### config.mk
export PLATFORM = ihp-sg13g2
export DESIGN_NAME = operand_fetch
export DESIGN_NICKNAME = d
export VERILOG_FILES = /design/src/rtl/operand_fetch_pkg.sv /design/src/rtl/operand_fetch_slot.sv /design/src/rtl/operand_fetch.sv
export SDC_FILE = /design/constraint.sdc
export NUM_CORES = 1
export LEC_CHECK = 0
export ABC_CLOCK_PERIOD_IN_PS = 2009
export BUFFER_PORTS_ARGS = -buffer_cell sg13g2_buf_4
export CAP_MARGIN = 30
export CORE_MARGIN = 25
export CORE_UTILIZATION = 46
export CTS_CLUSTER_SIZE = 6
export DETAILED_ROUTE_END_ITERATION = 8
export HOLD_SLACK_MARGIN = 0.1
export MAX_ROUTING_LAYER = Metal4
export PLACE_DENSITY = 0.82
export SLEW_MARGIN = 25
export SYNTH_ARGS = -nofsm -noshare
export SYNTH_HDL_FRONTEND = slang
export SYNTH_SLANG_ARGS = --single-unit
export TNS_END_PERCENT = 50
### constraint.sdc
create_clock -name clk_i -period 2.01 [get_ports clk_i]
set_input_delay 0.201 -clock clk_i [delete_from_list [all_inputs] [get_ports clk_i]]
set_output_delay 0.201 -clock clk_i [all_outputs]
set_load 0.1 [all_outputs]
### src/rtl/operand_fetch_pkg.sv
// Shared types and constants for the operand-fetch (register-read) stage.
// Latency: n/a (package only).
// Backpressure: n/a (package only).
package operand_fetch_pkg;

    localparam int XLEN_DEF  = 64;
    localparam int REG_IDX_W = 5;

    // Architectural zero register; reads as 0 and never forwards.
    localparam logic [REG_IDX_W-1:0] X0 = '0;

    typedef enum logic [1:0] {
        IDLE = 2'd0,
        RD1  = 2'd1,
        RD2  = 2'd2,
        FULL = 2'd3
    } state_e;

endpackage

### src/rtl/operand_fetch_slot.sv
// One operand slot: issue-cycle forward capture, capture priority mux, hold register, post-capture snoop.
// Latency: value registered on the capture edge; snoop updates land on the edge of the wb write.
// Backpressure: none; the parent FSM decides when to issue, capture and hold.
//
// Ports: clk_i/reset_i (sync, active-high); issue_i + issue_idx_i mark the cycle the RAM
// address is sampled; capture_i loads the operand using idx_i; held_i enables the snoop;
// rdata_i is the RAM read data; wb_* is the writeback bus; val_o is the held operand.
module operand_fetch_slot
    import operand_fetch_pkg::*;
#(
    parameter int XLEN = XLEN_DEF
) (
    input  logic                 clk_i,
    input  logic                 reset_i,
    input  logic                 issue_i,
    input  logic [REG_IDX_W-1:0] issue_idx_i,
    input  logic                 capture_i,
    input  logic                 held_i,
    input  logic [REG_IDX_W-1:0] idx_i,
    input  logic [XLEN-1:0]      rdata_i,
    input  logic                 wb_wen_i,
    input  logic [REG_IDX_W-1:0] wb_waddr_i,
    input  logic [XLEN-1:0]      wb_wdata_i,
    output logic [XLEN-1:0]      val_o
);

    logic            fwd_vld_q, fwd_vld_d;
    logic [XLEN-1:0] fwd_dat_q, fwd_dat_d;
    logic [XLEN-1:0] val_q, val_d;
    logic [XLEN-1:0] cap_val;
    logic            wb_hit;

    always_comb begin
        // A write landing in the same cycle the RAM samples the address makes
        // the RAM's read data unreliable, so remember the written value.
        fwd_vld_d = fwd_vld_q;
        fwd_dat_d = fwd_dat_q;
        if (issue_i) begin
            fwd_vld_d = wb_wen_i && (wb_waddr_i == issue_idx_i) && (issue_idx_i != X0);
            fwd_dat_d = wb_wdata_i;
        end

        wb_hit = wb_wen_i && (wb_waddr_i == idx_i) && (idx_i != X0);

        // Assigned lowest priority first so later assignments win.
        cap_val = rdata_i;
        if (fwd_vld_q) begin
            cap_val = fwd_dat_q;
        end
        if (wb_hit) begin
            cap_val = wb_wdata_i;
        end
        if (idx_i == X0) begin
            cap_val = '0;
        end

        val_d = val_q;
        if (capture_i) begin
            val_d = cap_val;
        end else if (held_i && wb_hit) begin
            val_d = wb_wdata_i;
        end
    end

    always_ff @(posedge clk_i) begin
        if (reset_i) begin
            fwd_vld_q <= 1'b0;
            fwd_dat_q <= '0;
            val_q     <= '0;
        end else begin
            fwd_vld_q <= fwd_vld_d;
            fwd_dat_q <= fwd_dat_d;
            val_q     <= val_d;
        end
    end

    assign val_o = val_q;

endmodule

### src/rtl/operand_fetch.sv
// Register-read stage: sequences rs1/rs2 reads through one synchronous RAM port, forwards wb data, zeroes x0.
// Latency: accept to ex_valid_o is 2 cycles (rs1 only) or 3 cycles (rs1+rs2).
// Backpressure: holds operands in FULL while ex_ready_i=0; accepts only in IDLE or on the FULL handoff cycle.
//
// Ports: dec_* decode-side valid/ready + rs1/rs2/need_rs2/payload; rf_raddr_o/rf_rdata_i RAM
// read port (data one cycle after address); wb_* writeback bus; ex_* execute-side valid/ready
// with both operands and the payload.
module operand_fetch
    import operand_fetch_pkg::*;
#(
    parameter int XLEN      = XLEN_DEF,
    parameter int PAYLOAD_W = 32
) (
    input  logic                 clk_i,
    input  logic                 reset_i,
    input  logic                 dec_valid_i,
    output logic                 dec_ready_o,
    input  logic [REG_IDX_W-1:0] dec_rs1_i,
    input  logic [REG_IDX_W-1:0] dec_rs2_i,
    input  logic                 dec_need_rs2_i,
    input  logic [PAYLOAD_W-1:0] dec_payload_i,
    output logic [REG_IDX_W-1:0] rf_raddr_o,
    input  logic [XLEN-1:0]      rf_rdata_i,
    input  logic                 wb_wen_i,
    input  logic [REG_IDX_W-1:0] wb_waddr_i,
    input  logic [XLEN-1:0]      wb_wdata_i,
    output logic                 ex_valid_o,
    input  logic                 ex_ready_i,
    output logic [XLEN-1:0]      ex_rs1_val_o,
    output logic [XLEN-1:0]      ex_rs2_val_o,
    output logic [PAYLOAD_W-1:0] ex_payload_o
);

    state_e               state_q, state_d;
    logic [REG_IDX_W-1:0] rs1_q, rs1_d;
    logic [REG_IDX_W-1:0] rs2_q, rs2_d;
    logic                 need_rs2_q, need_rs2_d;
    logic [PAYLOAD_W-1:0] payload_q, payload_d;
    logic                 accept;
    logic [REG_IDX_W-1:0] rs2_idx;

    assign dec_ready_o = (state_q == IDLE) || ((state_q == FULL) && ex_ready_i);
    assign accept      = dec_valid_i && dec_ready_o;

    // When rs2 is unused the slot is pointed at x0, so the RD1 capture
    // yields zero and the snoop can never disturb it.
    assign rs2_idx = need_rs2_q ? rs2_q : X0;

    always_comb begin
        state_d    = state_q;
        rs1_d      = rs1_q;
        rs2_d      = rs2_q;
        need_rs2_d = need_rs2_q;
        payload_d  = payload_q;
        rf_raddr_o = '0;
        ex_valid_o = 1'b0;

        if (accept) begin
            rs1_d      = dec_rs1_i;
            rs2_d      = dec_rs2_i;
            need_rs2_d = dec_need_rs2_i;
            payload_d  = dec_payload_i;
        end

        case (state_q)
            IDLE: begin
                if (accept) begin
                    rf_raddr_o = dec_rs1_i;
                    state_d    = RD1;
                end
            end
            RD1: begin
                rf_raddr_o = rs2_q;
                state_d    = need_rs2_q ? RD2 : FULL;
            end
            RD2: begin
                rf_raddr_o = rs2_q;
                state_d    = FULL;
            end
            FULL: begin
                ex_valid_o = 1'b1;
                if (accept) begin
                    rf_raddr_o = dec_rs1_i;
                    state_d    = RD1;
                end else if (ex_ready_i) begin
                    state_d = IDLE;
                end
            end
            default: state_d = IDLE;
        endcase
    end

    always_ff @(posedge clk_i) begin
        if (reset_i) begin
            state_q    <= IDLE;
            rs1_q      <= '0;
            rs2_q      <= '0;
            need_rs2_q <= 1'b0;
            payload_q  <= '0;
        end else begin
            state_q    <= state_d;
            rs1_q      <= rs1_d;
            rs2_q      <= rs2_d;
            need_rs2_q <= need_rs2_d;
            payload_q  <= payload_d;
        end
    end

    operand_fetch_slot #(.XLEN(XLEN)) u_slot_rs1 (
        .clk_i       (clk_i),
        .reset_i     (reset_i),
        .issue_i     (accept),
        .issue_idx_i (dec_rs1_i),
        .capture_i   (state_q == RD1),
        .held_i      ((state_q == RD2) || (state_q == FULL)),
        .idx_i       (rs1_q),
        .rdata_i     (rf_rdata_i),
        .wb_wen_i    (wb_wen_i),
        .wb_waddr_i  (wb_waddr_i),
        .wb_wdata_i  (wb_wdata_i),
        .val_o       (ex_rs1_val_o)
    );

    operand_fetch_slot #(.XLEN(XLEN)) u_slot_rs2 (
        .clk_i       (clk_i),
        .reset_i     (reset_i),
        .issue_i     ((state_q == RD1) && need_rs2_q),
        .issue_idx_i (rs2_q),
        .capture_i   (((state_q == RD1) && !need_rs2_q) || (state_q == RD2)),
        .held_i      (state_q == FULL),
        .idx_i       (rs2_idx),
        .rdata_i     (rf_rdata_i),
        .wb_wen_i    (wb_wen_i),
        .wb_waddr_i  (wb_waddr_i),
        .wb_wdata_i  (wb_wdata_i),
        .val_o       (ex_rs2_val_o)
    );

    assign ex_payload_o = payload_q;

endmodule

==> flow_summary.toml <==
[finish]
seqCellArea_mm2 = 0.0148
drive_above_1_share_pct = 17.5
multi_input_area_mm2 = 0.0117
area_delta_synth_final_pct = 42.0
fin_cells = 2617
nFillCells = 2816
nets = 2794
diodes = 0

[floorplan]
tapCellCount = 0
start_util_pct = 46.6
die_h_um = 298
dieArea_mm2 = 0.0890
rows = 65
pin_count = 348
die_w_um = 298
core_mm2 = 0.0609

[clock_tree]
cts_sinks = 303
path_clk_slew_ns = 0.03
cts_tree = "done"
clock_path_buffers = 3
root_buffer = "buf_8"
numCtsBuffers = 60
htreeDepth = 3
clock_latency_ns = 0.34

[routing]
drt_first_pass_iters = 5
drc = 0
routed-wl-metal3_um = 37300
avgRoutedWirePerCell_um = 32.4
wl_metal2_um = 41700
wl_metal4_um = 5960
highest_layer = "Metal4"
drt_iter0_drc = 1234
antenna_left = 0
vias = 15926
wl_um = 84900
vias_per_cell = 6.09

[synthesis]
ys.flop_type = "dfrbpq_1"
yosysTopAreaCell = "dfrbpq_1"
yosysTopAreaCellShare_pct = 52.3
seq_area_frac_synth_pct = 52.3
synthesis.area_mm2 = 0.0284
yosys-mux-area-fraction_pct = 5.05
synth_comb_area_leader = "compound AO/OA/AOI/OAI gates"
synth_cell_type_count = 33
yosys.area_share.simple_pct = 15.7
yosysWarningCount = 1
synth-seq-cells = 303
syn_area_per_cell_um2 = 16.6
synth_xor_area_share_pct = 0.665
synth_compound_area_share_pct = 19.8
ys_top_cells_by_area = "dfrbpq_1 (52%), a21oi_1 (9.3%), nand2_1 (9.0%)"
netlist_instances = 1712

[placed_design]
io_buffers = 347
dp.cells = 2438
place_congestion = 0.760
dp_hpwl_um = 63800

[min_path]
holdCritStartpoint = "ex_ready_i"
worstHoldPathCells = 4
min_path_type = "in -> reg"

[pwr]
ir_drop_uv = 8310
leakage_uw = 1.62
powerDensity_mw_per_mm2 = 440

[worst_setup_path]
r2r-start = "state_q[1]"
r2r_end = "ex_payload_o[23]"
critPathArrivalTime_ns = 2.17
cp_max_fo = 8
crit_type = "reg -> reg"
rrSetupSlack_ns = 0.05
cp-end-kind = "flop"
rr_worst_depth = 9
critPathLaunchType = "flop"
critPathLaunch = "state_q[1]"
endpoint = "ex_payload_o[23]"
required_ns = 2.23

[status]
status = "completed"

[global_route]
grt-ovfl-total = 0
grt_pass1_vias = 15975
grt_max_degree = 9
grt_pass1_wl_um = 124000
antenna_found_initial = 0
grt_usage_pct = 16.8

[flow_run]
cap_violations = 0

[timing]
finalSetupViolCount = 0
worstMarginPinSlew_ns = 0.707
fin_skew_ns = 0.00881
drv_fanout = 0
hold_violations = 0
max_freq_mhz = 511
maxSlewViolCount = 0
period_needed_ns = 1.96
tns_ns = 0
maxSlewHeadroom_pct = 71.8
fin_crit_sh_pct = 97.3
==> area by class of cell <==
class	count	area share (%)
Sequential cell	303	36.8
Inverter	12	0.176
Timing Repair Buffer	699	21.6
Tie cell	303	5.46
Multi-Input combinational cell	1234	29.1
Clock buffer	66	6.89
==> worst max-delay path, cell delays in order (launching register included) <==
cell and delay [ns]:
dfrbpq_1 0.25, or2_1 0.18, nand2_1 0.11, and2_2 0.23
buf_8 0.13, buf_1 0.17, buf_2 0.18, nand2_1 0.09
a21oi_1 0.09, dlygate4sd3_1 0.40
==> logic make-up (layout without fill, tap and decap cells) <==
logic type	Yosys count	in the layout
simple gates	546	546
flops	303	303
compound gates	596	596
buf+inv	174	777
xor+xnor	13	13
other cells	1	303
mux	79	79
==> worst min-delay path by stage <==
stage,to
3_5_place_dp,u_slot_rs2.fwd_dat_q[15]
3_3_place_gp,u_slot_rs2.fwd_dat_q[34]
2_1_floorplan,u_slot_rs2.fwd_dat_q[0]
6_report,state_q[0]
5_1_grt,state_q[0]
4_1_cts,state_q[0]
==> placed cells by master, fill, tap and decap left out, drive strengths merged <==
cell	instances
buf	655
a21o	1
or2	3
and2	4
nand3	3
inv	12
a22oi	112
a21oi	291
nand2b	108
xor2	8
tiehi	303
or4	3
o21ai	190
dlygate4sd3	110
nor2	24
nand4	2
mux2	79
dfrbpq	303
nor2b	2
nor3	29
nor4	15
nand2	353
a221oi	2
xnor2	5
==> cells in the mapped netlist (all sizes together), types with 3 or more instances <==
cell / instances
a21oi: 291
a22oi: 112
and2: 4
buf: 162
dfrbpq: 303
inv: 12
mux2: 79
nand2: 353
nand2b: 108
nand3: 3
nor2: 24
nor3: 29
nor4: 15
o21ai: 190
or2: 3
or4: 3
xnor2: 5
xor2: 8
==> what timing repair did <==
| item | in CTS | in global routing |
|---|---|---|
| resized for setup | 0 | 2 |
| hold buffers | 110 | 0 |
| hold endpoints to repair | 263 | 0 |
| setup buffers | 0 | 3 |
| endpoints found under the setup margin | 0 | 6 |
==> metrics by stage <==
| stage | power (uW) | util [%] | worst slack (ns) | hold WS [ns] | instance area, um2 |
|---|---|---|---|---|---|
| floorplan | 10300 | - | 0.0470 | 0.275 | 30600 |
| global placement | 11100 | 58.7 | 0.191 | 0.283 | 35700 |
| detailed placement | 11200 | 58.7 | 0.0497 | 0.290 | 35700 |
| CTS | 17700 | 66.2 | 0.0503 | 0.122 | 40300 |
| global route | 18100 | 66.2 | -0.000985 | 0.129 | 40300 |
| finish | 17700 | 66.2 | 0.0547 | 0.144 | 40300 |
==> report_power, final <==
part           total (uW)  internal, uW  switching [uW]
clock network        6420          4370            2040
logic                2560           852            1710
registers            8750          8600             153
total               17700         13800            3910
==> routing by layer <==
metal / vias up / global-route usage [%]
Metal5: - / -
Metal4: 0 / 1.35
Metal3: 735 / 18.9
Metal2: 7504 / 29.5
Metal1: 7687 / -
==> sequential cells by signal, summed over array words and instances (netlist names) <==
signal                cells
u_slot_rs2.fwd_vld_q      1
need_rs2_q                1
ex_payload_o             32
rs1_q                     5
rs2_q                     5
u_slot_rs2.val_o         64
u_slot_rs1.fwd_dat_q     64
u_slot_rs1.val_o         64
u_slot_rs1.fwd_vld_q      1
state_q                   2
u_slot_rs2.fwd_dat_q     64
No activity file was read; power rests on OpenSTA's default activity.
